**config.mk**
```make
export PLATFORM = ihp-sg13g2
export DESIGN_NAME = cc_bus_source_mux_reg_flat
export DESIGN_NICKNAME = d
export VERILOG_FILES = /design/src/rtl/cc_bus_source_mux_reg_if.sv /design/src/rtl/cc_bus_source_mux_reg.sv /design/src/flat_wrapper.sv
export SDC_FILE = /design/constraint.sdc
export NUM_CORES = 1
export LEC_CHECK = 0
export ABC_AREA = 1
export ABC_CLOCK_PERIOD_IN_PS = 1010
export CAP_MARGIN = 15
export CORE_MARGIN = 25
export CORE_UTILIZATION = 45
export CTS_CLUSTER_DIAMETER = 200
export DETAILED_ROUTE_END_ITERATION = 8
export DONT_BUFFER_PORTS = 1
export HOLD_SLACK_MARGIN = 0.05
export SYNTH_ARGS = -nofsm -noshare
export SYNTH_HDL_FRONTEND = slang
export SYNTH_SLANG_ARGS = --single-unit
```
**constraint.sdc**
```tcl
create_clock -name CC_MUX_CLOCK_50 -period 1.01 [get_ports CC_MUX_CLOCK_50]
set_input_delay 0.101 -clock CC_MUX_CLOCK_50 [delete_from_list [all_inputs] [get_ports CC_MUX_CLOCK_50]]
set_output_delay 0.101 -clock CC_MUX_CLOCK_50 [all_outputs]
set_load 0.05 [all_outputs]
```
**src/rtl/cc_bus_source_mux_reg_if.sv**
```systemverilog
// Bus bundle for the registered bus-source selector: channel data, index inputs,
// request/hold/clear controls and the registered result.
interface cc_bus_source_mux_reg_if #(
    parameter int DATAWIDTH_BUS                   = 4,
    parameter int NUM_CHANNELS                    = 12,
    parameter int DATAWIDTH_MUX_SELECTION_REG     = 5,
    parameter int DATAWIDTH_MUX_SELECTION_CONTROL = 6
) ();
    logic [NUM_CHANNELS*DATAWIDTH_BUS-1:0]    CC_MUX_data_InBUS;
    logic [DATAWIDTH_MUX_SELECTION_REG-1:0]     CC_MUX_registro_InBUS;
    logic [DATAWIDTH_MUX_SELECTION_CONTROL-1:0] CC_MUX_control_InBUS;
    logic                                       CC_MUX_selector_InBUS;
    logic                                       CC_MUX_valid_In;
    logic                                       CC_MUX_hold_In;
    logic                                       CC_MUX_clrErr_In;
    logic [DATAWIDTH_BUS-1:0]                   CC_MUX_data_OutBUS;
    logic                                       CC_MUX_valid_Out;
    logic [DATAWIDTH_MUX_SELECTION_CONTROL-1:0] CC_MUX_index_Out;
    logic                                       CC_MUX_err_Out;

    modport master (
        output CC_MUX_data_InBUS, CC_MUX_registro_InBUS, CC_MUX_control_InBUS,
        output CC_MUX_selector_InBUS, CC_MUX_valid_In, CC_MUX_hold_In, CC_MUX_clrErr_In,
        input  CC_MUX_data_OutBUS, CC_MUX_valid_Out, CC_MUX_index_Out, CC_MUX_err_Out
    );

    modport slave (
        input  CC_MUX_data_InBUS, CC_MUX_registro_InBUS, CC_MUX_control_InBUS,
        input  CC_MUX_selector_InBUS, CC_MUX_valid_In, CC_MUX_hold_In, CC_MUX_clrErr_In,
        output CC_MUX_data_OutBUS, CC_MUX_valid_Out, CC_MUX_index_Out, CC_MUX_err_Out
    );
endinterface

```
**src/rtl/cc_bus_source_mux_reg.sv**
```systemverilog
// Registered bus-source selector: picks one packed channel by register or control
// index, with valid flag, hold/freeze mode and sticky out-of-range error.
module cc_bus_source_mux_reg #(
    parameter int DATAWIDTH_BUS                   = 4,
    parameter int NUM_CHANNELS                    = 12,
    parameter int DATAWIDTH_MUX_SELECTION_REG     = 5,
    parameter int DATAWIDTH_MUX_SELECTION_CONTROL = 6
) (
    input  logic                     CC_MUX_CLOCK_50,
    input  logic                     CC_MUX_RESET_InLow,
    cc_bus_source_mux_reg_if.slave   bus
);

    typedef enum logic [1:0] {
        ST_IDLE  = 2'd0,
        ST_DRIVE = 2'd1,
        ST_HELD  = 2'd2
    } state_t;

    // Returns channel[idx]; indices beyond the last channel yield zero.
    function automatic logic [DATAWIDTH_BUS-1:0] f_select_channel(
        input logic [NUM_CHANNELS*DATAWIDTH_BUS-1:0]    data,
        input logic [DATAWIDTH_MUX_SELECTION_CONTROL-1:0] idx
    );
        logic [DATAWIDTH_BUS-1:0] sel;
        sel = '0;
        for (int k = 0; k < NUM_CHANNELS; k++) begin
            if (32'(idx) == k) begin
                sel = data[k*DATAWIDTH_BUS +: DATAWIDTH_BUS];
            end
        end
        return sel;
    endfunction

    state_t                                     r_state;
    logic [DATAWIDTH_BUS-1:0]                   r_data_p1;
    logic                                       r_vld_p1;
    logic [DATAWIDTH_MUX_SELECTION_CONTROL-1:0] r_index_p1;
    logic                                       r_err_p1;

    logic [DATAWIDTH_MUX_SELECTION_CONTROL-1:0] w_index;
    logic                                       w_in_range;
    logic                                       w_load;
    logic [DATAWIDTH_BUS-1:0]                   w_sel_data;

    // A load happens in every state exactly when a request arrives without hold.
    assign w_index    = bus.CC_MUX_selector_InBUS
                        ? DATAWIDTH_MUX_SELECTION_CONTROL'(bus.CC_MUX_registro_InBUS)
                        : bus.CC_MUX_control_InBUS;
    assign w_in_range = (32'(w_index) < NUM_CHANNELS);
    assign w_load     = bus.CC_MUX_valid_In & ~bus.CC_MUX_hold_In;
    assign w_sel_data = f_select_channel(bus.CC_MUX_data_InBUS, w_index);

    // Stage p0 -> p1: sample selection into the output registers
    always_ff @(posedge CC_MUX_CLOCK_50 or negedge CC_MUX_RESET_InLow) begin
        if (!CC_MUX_RESET_InLow) begin
            r_state    <= ST_IDLE;
            r_data_p1  <= '0;
            r_vld_p1   <= 1'b0;
            r_index_p1 <= '0;
            r_err_p1   <= 1'b0;
        end else begin
            if (w_load) begin
                r_data_p1  <= w_sel_data;
                r_index_p1 <= w_index;
            end

            // Set beats clear when both happen on the same edge.
            if (w_load && !w_in_range) begin
                r_err_p1 <= 1'b1;
            end else if (bus.CC_MUX_clrErr_In) begin
                r_err_p1 <= 1'b0;
            end

            case (r_state)
                ST_IDLE: begin
                    if (w_load) begin
                        r_state  <= ST_DRIVE;
                        r_vld_p1 <= 1'b1;
                    end
                end
                ST_DRIVE: begin
                    if (bus.CC_MUX_hold_In) begin
                        r_state <= ST_HELD;
                    end
                end
                ST_HELD: begin
                    if (!bus.CC_MUX_hold_In) begin
                        r_state <= ST_DRIVE;
                    end
                end
                default: begin
                    r_state  <= ST_IDLE;
                    r_vld_p1 <= 1'b0;
                end
            endcase
        end
    end

    assign bus.CC_MUX_data_OutBUS = r_data_p1;
    assign bus.CC_MUX_valid_Out   = r_vld_p1;
    assign bus.CC_MUX_index_Out   = r_index_p1;
    assign bus.CC_MUX_err_Out     = r_err_p1;

endmodule

```
**src/flat_wrapper.sv**
```systemverilog
// flat-port wrapper written by rule: the top's interface ports become plain ports
module cc_bus_source_mux_reg_flat 
#(
    parameter int DATAWIDTH_BUS                   = 4,
    parameter int NUM_CHANNELS                    = 12,
    parameter int DATAWIDTH_MUX_SELECTION_REG     = 5,
    parameter int DATAWIDTH_MUX_SELECTION_CONTROL = 6
)
  (CC_MUX_CLOCK_50, CC_MUX_RESET_InLow, bus_CC_MUX_data_InBUS, bus_CC_MUX_registro_InBUS, bus_CC_MUX_control_InBUS, bus_CC_MUX_selector_InBUS, bus_CC_MUX_valid_In, bus_CC_MUX_hold_In, bus_CC_MUX_clrErr_In, bus_CC_MUX_data_OutBUS, bus_CC_MUX_valid_Out, bus_CC_MUX_index_Out, bus_CC_MUX_err_Out);
  cc_bus_source_mux_reg_if #(.DATAWIDTH_BUS(DATAWIDTH_BUS), .NUM_CHANNELS(NUM_CHANNELS), .DATAWIDTH_MUX_SELECTION_REG(DATAWIDTH_MUX_SELECTION_REG), .DATAWIDTH_MUX_SELECTION_CONTROL(DATAWIDTH_MUX_SELECTION_CONTROL)) bus_i ();
  input  logic CC_MUX_CLOCK_50;
  input  logic CC_MUX_RESET_InLow;
  input wire logic [$bits(bus_i.CC_MUX_data_InBUS)-1:0] bus_CC_MUX_data_InBUS;
  input wire logic [$bits(bus_i.CC_MUX_registro_InBUS)-1:0] bus_CC_MUX_registro_InBUS;
  input wire logic [$bits(bus_i.CC_MUX_control_InBUS)-1:0] bus_CC_MUX_control_InBUS;
  input wire logic [$bits(bus_i.CC_MUX_selector_InBUS)-1:0] bus_CC_MUX_selector_InBUS;
  input wire logic [$bits(bus_i.CC_MUX_valid_In)-1:0] bus_CC_MUX_valid_In;
  input wire logic [$bits(bus_i.CC_MUX_hold_In)-1:0] bus_CC_MUX_hold_In;
  input wire logic [$bits(bus_i.CC_MUX_clrErr_In)-1:0] bus_CC_MUX_clrErr_In;
  output wire logic [$bits(bus_i.CC_MUX_data_OutBUS)-1:0] bus_CC_MUX_data_OutBUS;
  output wire logic [$bits(bus_i.CC_MUX_valid_Out)-1:0] bus_CC_MUX_valid_Out;
  output wire logic [$bits(bus_i.CC_MUX_index_Out)-1:0] bus_CC_MUX_index_Out;
  output wire logic [$bits(bus_i.CC_MUX_err_Out)-1:0] bus_CC_MUX_err_Out;
  assign bus_i.CC_MUX_data_InBUS = bus_CC_MUX_data_InBUS;
  assign bus_i.CC_MUX_registro_InBUS = bus_CC_MUX_registro_InBUS;
  assign bus_i.CC_MUX_control_InBUS = bus_CC_MUX_control_InBUS;
  assign bus_i.CC_MUX_selector_InBUS = bus_CC_MUX_selector_InBUS;
  assign bus_i.CC_MUX_valid_In = bus_CC_MUX_valid_In;
  assign bus_i.CC_MUX_hold_In = bus_CC_MUX_hold_In;
  assign bus_i.CC_MUX_clrErr_In = bus_CC_MUX_clrErr_In;
  assign bus_CC_MUX_data_OutBUS = bus_i.CC_MUX_data_OutBUS;
  assign bus_CC_MUX_valid_Out = bus_i.CC_MUX_valid_Out;
  assign bus_CC_MUX_index_Out = bus_i.CC_MUX_index_Out;
  assign bus_CC_MUX_err_Out = bus_i.CC_MUX_err_Out;
  cc_bus_source_mux_reg #(.DATAWIDTH_BUS(DATAWIDTH_BUS), .NUM_CHANNELS(NUM_CHANNELS), .DATAWIDTH_MUX_SELECTION_REG(DATAWIDTH_MUX_SELECTION_REG), .DATAWIDTH_MUX_SELECTION_CONTROL(DATAWIDTH_MUX_SELECTION_CONTROL)) u_core (.CC_MUX_CLOCK_50(CC_MUX_CLOCK_50), .CC_MUX_RESET_InLow(CC_MUX_RESET_InLow), .bus(bus_i));
endmodule
```
**ihp-sg13g2_excerpts/config.mk**
```make
# Excerpt of ihp-sg13g2/config.mk
# A value set with ?= is a default, which the design's own settings replace.
export DONT_USE_CELLS += \
sg13g2_lgcp_1 \
sg13g2_sighold \
sg13g2_slgcp_1 \
sg13g2_dfrbp_2
export IO_PLACER_V ?= Metal2
export IO_PLACER_H ?= Metal3
export CORE_MARGIN ?= 17.5
export PLACE_DENSITY ?= 0.65
export MIN_ROUTING_LAYER    ?= Metal2
export MAX_ROUTING_LAYER    ?= Metal5
```
**ihp-sg13g2_excerpts/tech.lef**
```lef
# Excerpt of ihp-sg13g2/lef/sg13g2_tech.lef
LAYER Metal2
  TYPE ROUTING ;
  DIRECTION VERTICAL ;
  PITCH 0.48 ;
  WIDTH 0.20 ;
END Metal2
LAYER Metal3
  TYPE ROUTING ;
  DIRECTION HORIZONTAL ;
  PITCH 0.42 ;
  WIDTH 0.20 ;
END Metal3
LAYER Metal4
  TYPE ROUTING ;
  DIRECTION VERTICAL ;
  PITCH 0.48 ;
  WIDTH 0.20 ;
END Metal4
LAYER Metal5
  TYPE ROUTING ;
  DIRECTION HORIZONTAL ;
  PITCH 0.42 ;
  WIDTH 0.20 ;
END Metal5
# Excerpt of ihp-sg13g2/lef/sg13g2_stdcell.lef
SITE CoreSite
  CLASS CORE ;
  SIZE 0.48 BY 3.78 ;
END CoreSite
```
**ihp-sg13g2_excerpts/setRC.tcl**
```tcl
# Excerpt of ihp-sg13g2/setRC.tcl
# kohm/um and pF/um, for estimates until the routed wires are extracted.
set_layer_rc -layer Metal2 -resistance 2.53519E-03 -capacitance 1.69121E-04
set_layer_rc -layer Metal3 -resistance 1.54329E-03 -capacitance 1.82832E-04
set_layer_rc -layer Metal4 -resistance 6.31424E-04 -capacitance 1.66454E-04
set_layer_rc -layer Metal5 -resistance 6.84051E-04 -capacitance 8.57431E-05
set_wire_rc -signal -resistance 2.07259E-03 -capacitance 1.73072E-04
set_wire_rc -clock -resistance 2.48603E-03 -capacitance 1.44812E-04
```
**ihp-sg13g2_excerpts/cells.lib**
```liberty
/* Parts of the Liberty data used for synthesis and timing (excerpt, values as in the source). It
   holds, for a selection of cell families, the type with the most total area after synthesis (run
   1). It also covers part of the worst setup path after synthesis (run 1). Delay tables are given
   for some arcs of that path, cut to the rows and columns near its slews and loads. Everything else
   is left out. */
/* ihp-sg13g2/lib/sg13g2_stdcell_typ_1p20V_25C.lib */
library (sg13g2_stdcell_typ_1p20V_25C) {
  delay_model : table_lookup;
  capacitive_load_unit (1,pf);
  leakage_power_unit : "1pW";
  time_unit : "1ns";
  voltage_unit : "1V";
  nom_temperature : 25;
  nom_voltage : 1.2;
  operating_conditions (sg13g2_stdcell_typ_1p20V_25C) {
    process : 1;
    temperature : 25;
    voltage : 1.2;
  }
  lu_table_template (TIMING_DELAY_7x7ds1) {
    variable_1 : input_net_transition;
    variable_2 : total_output_net_capacitance;
  }
  cell (sg13g2_a21oi_2) {
    area : 14.5152;
    pin (Y) {
      direction : "output";
      function : "!((A1*A2)+B1)";
      timing () {
        related_pin : "A1";
        timing_sense : negative_unate;
        timing_type : combinational;
        cell_rise (TIMING_DELAY_7x7ds1) {
          index_1 ("0.0186, 0.0966");
          index_2 ("0.001, 0.0468, 0.078");
          values ( \
            "0.0426892, 0.17852, 0.269002", \
            "0.0672979, 0.210893, 0.301835" \
          );
        }
      }
    }
    pin (A1) {
      direction : "input";
      capacitance : 0.00581304;
    }
    pin (A2) {
      direction : "input";
      capacitance : 0.00608028;
    }
    pin (B1) {
      direction : "input";
      capacitance : 0.00564011;
    }
  }
  cell (sg13g2_buf_8) {
    area : 23.5872;
    pin (X) {
      direction : "output";
      function : "A";
      timing () {
        related_pin : "A";
        timing_sense : positive_unate;
        timing_type : combinational;
        cell_fall (TIMING_DELAY_7x7ds1) {
          index_1 ("0.0186, 0.0966, 0.174");
          index_2 ("0.001, 0.1872");
          values ( \
            "0.0630408, 0.128584", \
            "0.100198, 0.166951", \
            "0.124937, 0.193854" \
          );
        }
      }
    }
    pin (A) {
      direction : "input";
      capacitance : 0.00856578;
    }
  }
  cell (sg13g2_dfrbpq_1) {
    area : 48.9888;
    cell_leakage_power : 510.516;
    pin (Q) {
      direction : "output";
      function : "IQ";
    }
    pin (CLK) {
      direction : "input";
      capacitance : 0.00276968;
    }
    pin (D) {
      direction : "input";
      capacitance : 0.00141962;
    }
    pin (RESET_B) {
      direction : "input";
      capacitance : 0.00508666;
    }
    ff (IQ,IQN) {
      clear : "RESET_B'";
      clocked_on : "CLK";
      next_state : "D";
    }
  }
  cell (sg13g2_nand2_1) {
    area : 7.2576;
    cell_leakage_power : 81.2456;
    pin (Y) {
      direction : "output";
      function : "!(A*B)";
    }
    pin (A) {
      direction : "input";
      capacitance : 0.00288593;
    }
    pin (B) {
      direction : "input";
      capacitance : 0.00297812;
    }
  }
  cell (sg13g2_nand2_2) {
    area : 10.8864;
    pin (Y) {
      direction : "output";
      function : "!(A*B)";
      timing () {
        related_pin : "A";
        timing_sense : negative_unate;
        timing_type : combinational;
        cell_rise (TIMING_DELAY_7x7ds1) {
          index_1 ("0.0186, 0.0966");
          index_2 ("0.001, 0.0468");
          values ( \
            "0.0204448, 0.0866931", \
            "0.0389719, 0.129352" \
          );
        }
      }
    }
    pin (A) {
      direction : "input";
      capacitance : 0.00559162;
    }
    pin (B) {
      direction : "input";
      capacitance : 0.00571313;
    }
  }
  cell (sg13g2_nand3_1) {
    area : 9.072;
    pin (Y) {
      direction : "output";
      function : "!(A*B*C)";
      timing () {
        related_pin : "A";
        timing_sense : negative_unate;
        timing_type : combinational;
        cell_fall (TIMING_DELAY_7x7ds1) {
          index_1 ("0.0186, 0.0966, 0.174, 0.3294");
          index_2 ("0.001, 0.0234");
          values ( \
            "0.0439296, 0.180243", \
            "0.0694206, 0.217081", \
            "0.0856332, 0.252329", \
            "0.108146, 0.311207" \
          );
        }
      }
    }
    pin (A) {
      direction : "input";
      capacitance : 0.00287977;
    }
    pin (B) {
      direction : "input";
      capacitance : 0.00300949;
    }
    pin (C) {
      direction : "input";
      capacitance : 0.00297917;
    }
  }
  cell (sg13g2_nor2_1) {
    area : 7.2576;
    cell_leakage_power : 82.9235;
    pin (Y) {
      direction : "output";
      function : "!(A+B)";
      timing () {
        related_pin : "B";
        timing_sense : negative_unate;
        timing_type : combinational;
        cell_fall (TIMING_DELAY_7x7ds1) {
          index_1 ("0.0186, 0.0966");
          index_2 ("0.001, 0.0234");
          values ( \
            "0.0219387, 0.0737406", \
            "0.0431965, 0.119781" \
          );
        }
      }
    }
    pin (A) {
      direction : "input";
      capacitance : 0.00304068;
    }
    pin (B) {
      direction : "input";
      capacitance : 0.00291906;
    }
  }
  cell (sg13g2_nor2_2) {
    area : 10.8864;
    pin (Y) {
      direction : "output";
      function : "!(A+B)";
      timing () {
        related_pin : "A";
        timing_sense : negative_unate;
        timing_type : combinational;
        cell_rise (TIMING_DELAY_7x7ds1) {
          index_1 ("0.0966, 0.174");
          index_2 ("0.0234, 0.039, 0.0648");
          values ( \
            "0.136898, 0.183051, 0.258155", \
            "0.16073, 0.209575, 0.286174" \
          );
        }
      }
    }
    pin (A) {
      direction : "input";
      capacitance : 0.00580332;
    }
    pin (B) {
      direction : "input";
      capacitance : 0.00560432;
    }
  }
}
```
* Cells and area after synthesis (run 1), for the excerpt's cell types
** Cells by type
- dfrbpq_1 :: number 14, area of all instances 685.8 um^2
- nand2_1 :: number 50, area of all instances 362.9 um^2
- nand3_1 :: number 29, area of all instances 263.1 um^2
- nor2_1 :: number 32, area of all instances 232.2 um^2
- nor2_2 :: number 8, area of all instances 87.1 um^2
- nand2_2 :: number 4, area of all instances 43.5 um^2
- a21oi_2 :: number 2, area of all instances 29.0 um^2
- buf_8 :: number 1, area of all instances 23.6 um^2
- types not in the excerpt (14) :: number 63, area of all instances 513.5 um^2
- all cells :: number 203, area of all instances 2240.8 um^2

* Worst setup path after synthesis (run 1), arc by arc
OpenSTA, ideal clock, no wires.
** Start of the path
- Kind :: input port to flip-flop
- Arrival at the input port :: 0.1010 ns
** Arc by arc
- buf_8 :: pins A -> X, edges fall -> fall, slew at the input 0.0000 ns, load capacitance 0.0404 pF, arc delay 0.0680 ns, arrival at the output 0.1690 ns
- nand2_2 :: pins A -> Y, edges fall -> rise, slew at the input 0.0300 ns, load capacitance 0.0062 pF, arc delay 0.0311 ns, arrival at the output 0.2000 ns
- nand3_1 :: pins C -> Y, edges rise -> fall, slew at the input 0.0248 ns, load capacitance 0.0173 pF, arc delay 0.1582 ns, arrival at the output 0.3582 ns
- nor2_2 :: pins A -> Y, edges fall -> rise, slew at the input 0.1651 ns, load capacitance 0.0347 pF, arc delay 0.1931 ns, arrival at the output 0.5514 ns
- nand3_1 :: pins A -> Y, edges rise -> fall, slew at the input 0.1682 ns, load capacitance 0.0029 pF, arc delay 0.0982 ns, arrival at the output 0.6495 ns
- nand2_1 :: pins B -> Y, edges fall -> rise, slew at the input 0.0742 ns, load capacitance 0.0030 pF, arc delay 0.0516 ns, arrival at the output 0.7011 ns
- nor2_1 :: pins B -> Y, edges rise -> fall, slew at the input 0.0369 ns, load capacitance 0.0022 pF, arc delay 0.0301 ns, arrival at the output 0.7312 ns
- nor2b_1 :: pins B_N -> Y, edges fall -> fall, slew at the input 0.0245 ns, load capacitance 0.0059 pF, arc delay 0.0732 ns, arrival at the output 0.8044 ns
- a21oi_2 :: pins A1 -> Y, edges fall -> rise, slew at the input 0.0324 ns, load capacitance 0.0014 pF, arc delay 0.0483 ns, arrival at the output 0.8527 ns
** At the end point
- Arrival time :: 0.8527 ns
- Required time :: 0.8878 ns
- Path slack :: 0.0351 ns

==> results.json, run 1 <==
{
  "startpoint_type": "flop",
  "maxSlewHeadroom_pct": 90.7,
  "postRouteAntennaNets": 0,
  "reg2regPathDepth": 5,
  "hold_ws_ps": 74.3,
  "route.metal4.wl_microns": 107,
  "fin_setup_tns_ps": 0,
  "finalHoldViolCount": 0,
  "rows": 18,
  "die_h_microns": 121,
  "syn_inst": 203,
  "wl_metal2_mm": 3.37,
  "yosysMostFrequentCell": "nand2_1",
  "cts_buffers": 3,
  "critPathBufInv": 2,
  "path_class": "reg -> reg",
  "taps": 0,
  "vias": 1390,
  "place_inst": 232,
  "ys.flop_type": "dfrbpq_1",
  "fin_cells": 246,
  "grt_max_degree": 15,
  "grt_remaining_overflow": 0,
  "clk_latency_ps": 170,
  "drt_first_pass_iters": 4,
  "period_share_pct": 90.5,
  "crit_arrival_ps": 970,
  "worstPathRequired_ps": 1070,
  "vdd_drop_max_mv": 2.88,
  "die_w_microns": 121,
  "fin_nets": 313,
  "setup_viol": 0,
  "fin_util_pct": 55.7,
  "drive_above_1_share_pct": 13.8,
  "yosys-top-cells-count": "nand2_1 (50), nor2_1 (32), nand3_1 (29), inv_1 (19), dfrbpq_1 (14)",
  "synth_nets": 268,
  "ys_ff_latch": 14,
  "via_per_inst": 5.65,
  "outcome": "completed",
  "whs_path_depth": 2,
  "num_antenna_cells": 0,
  "clkTransAtPathRegs_ps": 50,
  "synth_area_per_cell_sq_um": 11.0,
  "rsz0062_at_grt": "true",
  "synth_top_cell_area_share_pct": 30.6,
  "fanout_violations": 0,
  "ys_types": 22,
  "dr.first_iter.drc_count": 90,
  "maxCapViolations": 0,
  "numPortBuffers": 0,
  "finalWeightedCongestion": 0.615,
  "yosysSeqAreaShare_pct": 30.6,
  "grt_util_all_layers_pct": 5.98,
  "power_leakage_nw": 139,
  "synth.area.top_cells": "dfrbpq_1 (31%), nand2_1 (16%), nand3_1 (12%)",
  "yosys.area.top_type": "dfrbpq_1",
  "grt_pass1_vias": 1409,
  "syn_to_final_growth_pct": 18.5,
  "critPathMaxStageDelay_ps": 380,
  "fin_worst_skew_ps": 0.227,
  "critPathMaxFanout": 2,
  "nFillCells": 309,
  "num_io_pins": 77,
  "cp.depth": 5,
  "fin_crit_ps": 914,
  "cts.sinks": 14,
  "cp_common_cell": "nor2_1",
  "grt_pass1_wl_mm": 9.49,
  "wl_per_cell_microns": 25.4,
  "wl_metal3_mm": 2.75,
  "clockBufferDepth": 2,
  "slew_viol_final": 0,
  "hold_path_class": "in -> reg",
  "yosys_warnings": 1,
  "worstMarginPinSlew_ps": 232,
  "initial_core_util_pct": 47.0,
  "drc": 0,
  "htree_num_levels": 1,
  "core-area_sq_um": 4770,
  "fmax_ghz": 1.09,
  "cpLargestDelayFamily": "buffers and inverters",
  "dieArea_sq_um": 14500,
  "cp_slowest_cell": "dlygate4sd3_1",
  "dp_hpwl_mm": 5.52,
  "drt-total-wl_mm": 6.26,
  "pwr_density_cell_nw_per_um2": 552,
  "endpoint_kind": "flop",
  "syn_area_sq_um": 2240,
  "cts_tree": "done",
  "crit_chain": "nor2_1 -> inv_1 -> nor2_1 -> nor3_1 -> dlygate4sd3_1",
  "antenna_found_initial": 0,
  "cts_root_buf": "buf_4"
}
## kinds of logic (layout without fill, tap and decap cells)
group	after synthesis	after routing	share of synthesized area, %
DFF	14	14	30.6
muxes	1	1	0.810
buffers and inverters	28	71	8.83
AOI/OAI and AO/OA	11	11	4.94
and+or+nand+nor	149	149	54.8
## flip-flops by register name, indices dropped and copies added, names as in the netlist
signal,count
u_core.bus.CC_MUX_index_Out,6
u_core.r_state,2
u_core.bus.CC_MUX_data_OutBUS,4
u_core.bus.CC_MUX_valid_Out,1
u_core.bus.CC_MUX_err_Out,1
## path summary, 6_finish.rpt
| path | startpoint | end | slack [ps] |
|---|---|---|---|
| max | u_core.r_state[0] | u_core.r_state[0] | 100 |
| max in group asynchronous | CC_MUX_RESET_InLow | u_core.bus.CC_MUX_data_OutBUS[1] | 330 |
| min | bus_CC_MUX_clrErr_In | u_core.bus.CC_MUX_err_Out | 70 |
| max reg2reg | u_core.r_state[0] | u_core.r_state[0] | 100 |
| min in group asynchronous | CC_MUX_RESET_InLow | u_core.r_state[1] | 620 |
| min reg2reg | u_core.bus.CC_MUX_index_Out[5] | u_core.bus.CC_MUX_index_Out[5] | 290 |
## where the power goes
group          total (mW)  internal, mW  switching, mW
logic               0.397         0.125          0.271
clock network       0.211         0.109          0.101
registers           0.857         0.832         0.0252
total                1.46          1.07          0.398
## worst register-to-register path: cells and delay by family, from the launching register on
family,cells,stage delay (ps)
simple gates,3,180
flops,1,190
buf+inv,2,430
## metrics by stage
step           cell area [sq um]  power (mW)  setup WS [ps]
2_1_floorplan               2240        1.13           35.1
3_3_place_gp                2480        1.23          -39.5
3_5_place_dp                2480        1.24          -74.5
4_1_cts                     2570        1.47           96.1
5_1_grt                     2650        1.53          -10.2
6_report                    2650        1.46           95.8
## metal layers
layer	global-route usage, %	share of wire, %
Metal3	8.85	44
Metal4	0.0660	1.7
Metal2	15.8	54
Metal5	0	0.50
## cell usage in the layout, fill, tap and decap left out, drive strengths merged
cell | netlist | routed
mux2 | 1 | 1
and2 | 2 | 2
dfrbpq | 14 | 14
nor3 | 12 | 12
nand3 | 29 | 29
nand2b | 3 | 3
nand2 | 54 | 54
dlygate4sd3 | 0 | 3
buf | 5 | 45
o21ai | 3 | 3
nor2 | 40 | 40
a21oi | 8 | 8
nor2b | 9 | 9
inv | 23 | 23
## area by class of cell
type | count | area (sq um) | area share, %
Multi-Input combinational cell | 161 | 1380 | 51.9
Sequential cell | 14 | 686 | 25.8
Timing Repair Buffer | 45 | 410 | 15.4
Inverter | 23 | 136 | 5.13
Clock buffer | 3 | 43.5 | 1.64
## timing repair
item                                    in CTS  in global routing
endpoints found under the setup margin       0                  4
setup buffers                                0                  6
resized for setup                            0                  5
hold endpoints to repair                    16                  0
hold buffers                                 3                  0
Power figures use the tool's default switching activity.
==> run 2, diff against run 1 <==
Settings changed: ABC_CLOCK_PERIOD_IN_PS 1010 to 900.
Clock period 1.01 ns to 0.9 ns, I/O delays scaled along.
==> run 2 against run 1 <==
  * Count of clock-buffer cells in the layout unchanged
  * Worst hold slack improved by 18 ps
  * Combinational power grew 20%
  * Highest routed layer is now Metal4
  * Register-to-register slack gained 220 ps
  * Via count increased by 1.2%
  * Routed wire length up 6.1%
  * Largest cell class unchanged
  * Flip-flop and latch count unchanged
  * Die area unchanged
==> results.json, run 2 (synthesis gave the netlist of run 1 again) <==
{
  "maxCapViolations": 0,
  "syn_to_final_growth_pct": 25.9,
  "grt_util_all_layers_pct": 6.41,
  "cts_root_buf": "buf_4",
  "whs_path_depth": 3,
  "total_power_mw": 1.68,
  "period_share_pct": 95.3,
  "worstPathRequired_ps": 950,
  "drt_first_pass_iters": 4,
  "htree_num_levels": 1,
  "maxSlewHeadroom_pct": 90.7,
  "path_class": "in -> reg",
  "rsz0062_at_grt": "true",
  "clk_latency_ps": 180,
  "slew_viol_final": 0,
  "finalWeightedCongestion": 0.538,
  "hold_path_class": "in -> reg",
  "via_per_inst": 5.58,
  "drive_above_1_share_pct": 21.0,
  "largest_reg_flops": 6,
  "clockBufferDepth": 2,
  "fin_worst_skew_ps": 6.80,
  "num_io_pins": 77,
  "hold_ws_ps": 92.3,
  "cts_tree": "done",
  "finalHoldViolCount": 0,
  "grt_max_degree": 15,
  "endpoint_kind": "flop",
  "min_from": "bus_CC_MUX_control_InBUS[5]",
  "fanout_violations": 0,
  "reg2regPathDepth": 3,
  "drt-total-wl_mm": 6.64,
  "drc": 0,
  "critPathMaxFanout": 4,
  "grt_pass1_wl_mm": 10.1,
  "fin_crit_ps": 858,
  "nFillCells": 289,
  "die_w_microns": 121,
  "cts_buffers": 3,
  "taps": 0,
  "grt_pass1_vias": 1476,
  "wl_per_cell_microns": 26.3,
  "numPortBuffers": 0,
  "pwr_density_cell_nw_per_um2": 597,
  "antenna_found_initial": 0,
  "clkTransAtPathRegs_ps": 50,
  "dieArea_sq_um": 14500,
  "vdd_drop_max_mv": 14.1,
  "postRouteAntennaNets": 0,
  "grt_remaining_overflow": 0,
  "vias": 1407,
  "die_h_microns": 121,
  "worstMarginPinSlew_ps": 233,
  "multi_input_area_sq_um": 1440,
  "num_antenna_cells": 0,
  "fmax_ghz": 1.17,
  "crit_arrival_ps": 910,
  "rows": 18,
  "final_cell_mix": "nand2_1 (41), buf_1 (34), nand3_1 (29), nor2_1 (27), inv_1 (19)",
  "outcome": "completed",
  "cts.sinks": 14,
  "final_common_cell": "nand2_1",
  "worstSetupStartpoint": "bus_CC_MUX_registro_InBUS[3]",
  "setup_viol": 0,
  "dp_hpwl_mm": 5.75,
  "regArea_sq_um": 686,
  "initial_core_util_pct": 47.0,
  "fin_nets": 319,
  "power_leakage_nw": 134,
  "r2r_start": "u_core.r_state[0]",
  "startpoint_type": "primary input",
  "core-area_sq_um": 4770,
  "dr.first_iter.drc_count": 86
}
run 2: cell types whose count changed in the layout (fill, tap and decap cells not counted), sizes merged:
cell	delta
buf	+4
dlygate4sd3	+2
run 2: final timing paths:
kind / to / slack (ps)
min in group asynchronous: u_core.r_state[1] / 600
hold reg to reg: u_core.bus.CC_MUX_index_Out[5] / 300
max in group asynchronous: u_core.bus.CC_MUX_data_OutBUS[1] / 90
hold / removal: u_core.bus.CC_MUX_index_Out[5] / 90
setup / recovery: u_core.bus.CC_MUX_data_OutBUS[1] / 40
setup reg to reg: u_core.bus.CC_MUX_valid_Out / 320
run 2: power breakdown:
| group | internal, mW | switching [mW] |
|---|---|---|
| registers | 0.933 | 0.0274 |
| logic | 0.161 | 0.314 |
| clock network | 0.123 | 0.125 |
run 2: what timing repair did:
| action | CTS | global route |
|---|---|---|
| hold endpoints to repair | 17 | 0 |
| hold buffers | 5 | 0 |
| setup buffers | 1 | 4 |
| pin swaps | 3 | 12 |
| gates resized for setup | 3 | 18 |
| setup endpoints to repair | 3 | 12 |
run 2: metal layers:
| metal | vias to the layer above | routed length, microns | track usage, % | share of wire [%] |
|---|---|---|---|---|
| Metal2 | 618 | 3540 | 16.5 | 53 |
| Metal5 | - | 0 | 0 | 0 |
| Metal1 | 752 | - | - | - |
| Metal4 | 0 | 249 | 0.429 | 3.8 |
| Metal3 | 37 | 2850 | 9.55 | 43 |
run 2: metrics by stage:
stage	std cells	instance area, sq um	setup TNS, ps	worst slack, ps	util [%]
final	252	2820	0	41.9	59.2
after global routing	252	2820	-130	-59.5	59.2
after CTS	246	2700	0	5.04	56.7
after detailed placement	237	2550	-875	-257	53.6
after global placement	237	2550	-577	-173	53.6
after floorplan	203	2280	-131	-45.4	-
run 2: final cells by class:
cell class	instances	share of cell area, %
flip-flops and latches	14	24.3
inverters	23	5.21
clock buffers	3	1.54
repair buffers	51	18.1
multi-input cells	161	50.9
run 2: critical path, stage by stage:
cell and delay [ps]:
inv_1 30, buf_1 70, nand2_1 30, nand2b_1 90
nor2_2 120, buf_2 130, nand3_1 110, nand2_1 60
nor2_2 40, nand3_1 40, nor2b_1 40, nor2_1 50
==> run 3, diff against run 2 <==
Settings changed: ABC_CLOCK_PERIOD_IN_PS 900 to 800, CTS_BUF_LIST set to sg13g2_buf_4, MAX_ROUTING_LAYER set to Metal4.
Clock period 0.9 ns to 0.8 ns, I/O delays scaled along.
==> run 3 against run 2 <==
  * Setup slack lost 86 ps
  * Critical endpoint is now u_core.bus.CC_MUX_data_OutBUS[3]
  * Largest power group unchanged
  * Register-to-register slack got worse by 90 ps
  * Power is 14% higher
  * The flow now finishes with violations (negative setup slack)
  * Routed wire length is 2.3% higher
==> results.json, run 3 (synthesis gave the netlist of run 1 again) <==
{
  "outcome": "finished with violations",
  "violations": "negative setup slack",
  "wl_per_cell_microns": 25.5,
  "maxSlewHeadroom_pct": 90.8,
  "fin_setup_tns_ps": -129,
  "clkTransAtPathRegs_ps": 40,
  "grt_pass1_wl_mm": 10.3,
  "clk_latency_ps": 170,
  "drt_first_pass_iters": 4,
  "numPortBuffers": 0,
  "taps": 0,
  "antenna_found_initial": 0,
  "cts_root_buf": "buf_4",
  "cts.sinks": 14,
  "worstPathRequired_ps": 860,
  "hold-path-endpoint": "u_core.bus.CC_MUX_data_OutBUS[0]",
  "dr.first_iter.drc_count": 98,
  "largest_reg_flops": 6,
  "postRouteAntennaNets": 0,
  "finalHoldViolCount": 0,
  "dp_hpwl_mm": 5.68,
  "grt_util_all_layers_pct": 9.16,
  "cpLargestDelayFamily": "simple AND/OR/NAND/NOR gates",
  "place_area_sq_um": 2550,
  "pwr_density_cell_nw_per_um2": 653,
  "final_cell_mix": "buf_1 (47), nand2_1 (44), nand3_1 (29), nor2_1 (25), inv_1 (18)",
  "drt-total-wl_mm": 6.79,
  "r2r_start": "u_core.r_state[1]",
  "drc": 0,
  "cp_slowest_cell": "nor2_2",
  "multi_input_area_sq_um": 1440,
  "reg2reg_slack_ps": 230,
  "hold_path_class": "in -> reg",
  "cts_tree": "done",
  "path_class": "in -> reg",
  "drive_above_1_share_pct": 20.7,
  "initial_core_util_pct": 47.0,
  "num_antenna_cells": 0,
  "maxCapViolations": 0,
  "final_common_cell": "buf_1",
  "grt_max_degree": 15,
  "fin_crit_ps": 844,
  "period_share_pct": 105,
  "fanout_violations": 0,
  "slew_viol_final": 0,
  "critPathMaxFanout": 5,
  "worst_r2r_endpoint": "u_core.bus.CC_MUX_valid_Out",
  "finalWeightedCongestion": 0.668,
  "whs_path_depth": 3,
  "endpoint_kind": "flop",
  "regArea_sq_um": 686,
  "die_w_microns": 121,
  "min_from": "bus_CC_MUX_data_InBUS[4]",
  "vdd_drop_max_mv": 5.30,
  "clockBufferDepth": 2,
  "syn_to_final_growth_pct": 31.8,
  "startpoint_type": "primary input",
  "hold_ws_ps": 141,
  "die_h_microns": 121,
  "crit_arrival_ps": 900,
  "rows": 18,
  "nFillCells": 277,
  "setup_slack_ps": -43.7,
  "cts_buffers": 3,
  "vias": 1454,
  "setup_viol": 4,
  "grt_remaining_overflow": 0,
  "crit_chain": "inv_1 -> nand2_2 -> nand2_2 -> nand2_1 -> nor2_2 -> buf_1 -> buf_1 -> nand3_1 -> nand2_1 -> nor2_1 -> nand3_1 -> nor2b_2 -> nor2_2",
  "fin_worst_skew_ps": 4.93,
  "core-area_sq_um": 4770,
  "num_io_pins": 77,
  "fin_nets": 333,
  "via_per_inst": 5.47,
  "grt_pass1_vias": 1533,
  "critPathBufInv": 3,
  "worstMarginPinSlew_ps": 231,
  "htree_num_levels": 1,
  "dieArea_sq_um": 14500,
  "power_leakage_nw": 129,
  "fmax_ghz": 1.19,
  "final_design_area_no_fill_sq_um": 2950,
  "rsz0062_at_grt": "true",
  "reg2regPathDepth": 3,
  "critPathMaxStageDelay_ps": 120
}
==> run 3: what timing repair did <==
action                                  4_1_cts  5_1_grt
hold buffers                                  5        0
gates resized for setup                      13       11
pin swaps                                    11       19
endpoints found under the hold margin        17        0
setup buffers                                19        8
endpoints found under the setup margin        4       14
==> run 3: final cells by class <==
class | count | share of cell area (%)
clock buffer | 3 | 1.47
inverter | 23 | 5.04
multi-input combinational | 161 | 48.6
sequential | 14 | 23.2
timing repair buffer | 65 | 21.6
==> run 3: worst max-delay path by stage <==
stage | startpoint | end | slack (ps) | depth (start not counted)
3_5_place_dp | bus_CC_MUX_selector_InBUS | u_core.bus.CC_MUX_data_OutBUS[1] | -340 | 11
3_3_place_gp | bus_CC_MUX_selector_InBUS | u_core.bus.CC_MUX_data_OutBUS[1] | -260 | 10
5_1_grt | bus_CC_MUX_registro_InBUS[3] | u_core.bus.CC_MUX_data_OutBUS[2] | -130 | 12
6_report | bus_CC_MUX_control_InBUS[0] | u_core.bus.CC_MUX_data_OutBUS[3] | -40 | 13
2_1_floorplan | bus_CC_MUX_selector_InBUS | u_core.bus.CC_MUX_data_OutBUS[0] | -140 | 9
4_1_cts | bus_CC_MUX_registro_InBUS[0] | u_core.bus.CC_MUX_data_OutBUS[1] | -5 | 12
==> run 3: metal layers <==
| metal | up-vias | global-route usage [%] | wire [microns] |
|---|---|---|---|
| Metal3 | 37 | 9.40 | 2860 |
| Metal4 | 0 | 0.693 | 275 |
| Metal2 | 636 | 17.3 | 3660 |
| Metal5 | - | - | 0 |
| Metal1 | 781 | - | - |
==> run 3: worst min-delay path, cell delays in order <==
cell	delay [ps]
and2_1	80
nor3_2	40
a21oi_2	50
==> run 3: stage by stage <==
step / power, mW / worst slack [ps] / util [%] / std cells
2_1_floorplan: 1.44 / -135 / - / 203
3_3_place_gp: 1.57 / -263 / 53.6 / 237
3_5_place_dp: 1.58 / -337 / 53.6 / 237
4_1_cts: 1.92 / -4.70 / 60.4 / 264
5_1_grt: 2.03 / -133 / 61.9 / 266
6_report: 1.93 / -43.7 / 61.9 / 266
==> run 3: power breakdown <==
group          internal (mW)  switching (mW)
clock                  0.138           0.136
combinational          0.206           0.368
sequential              1.05          0.0294
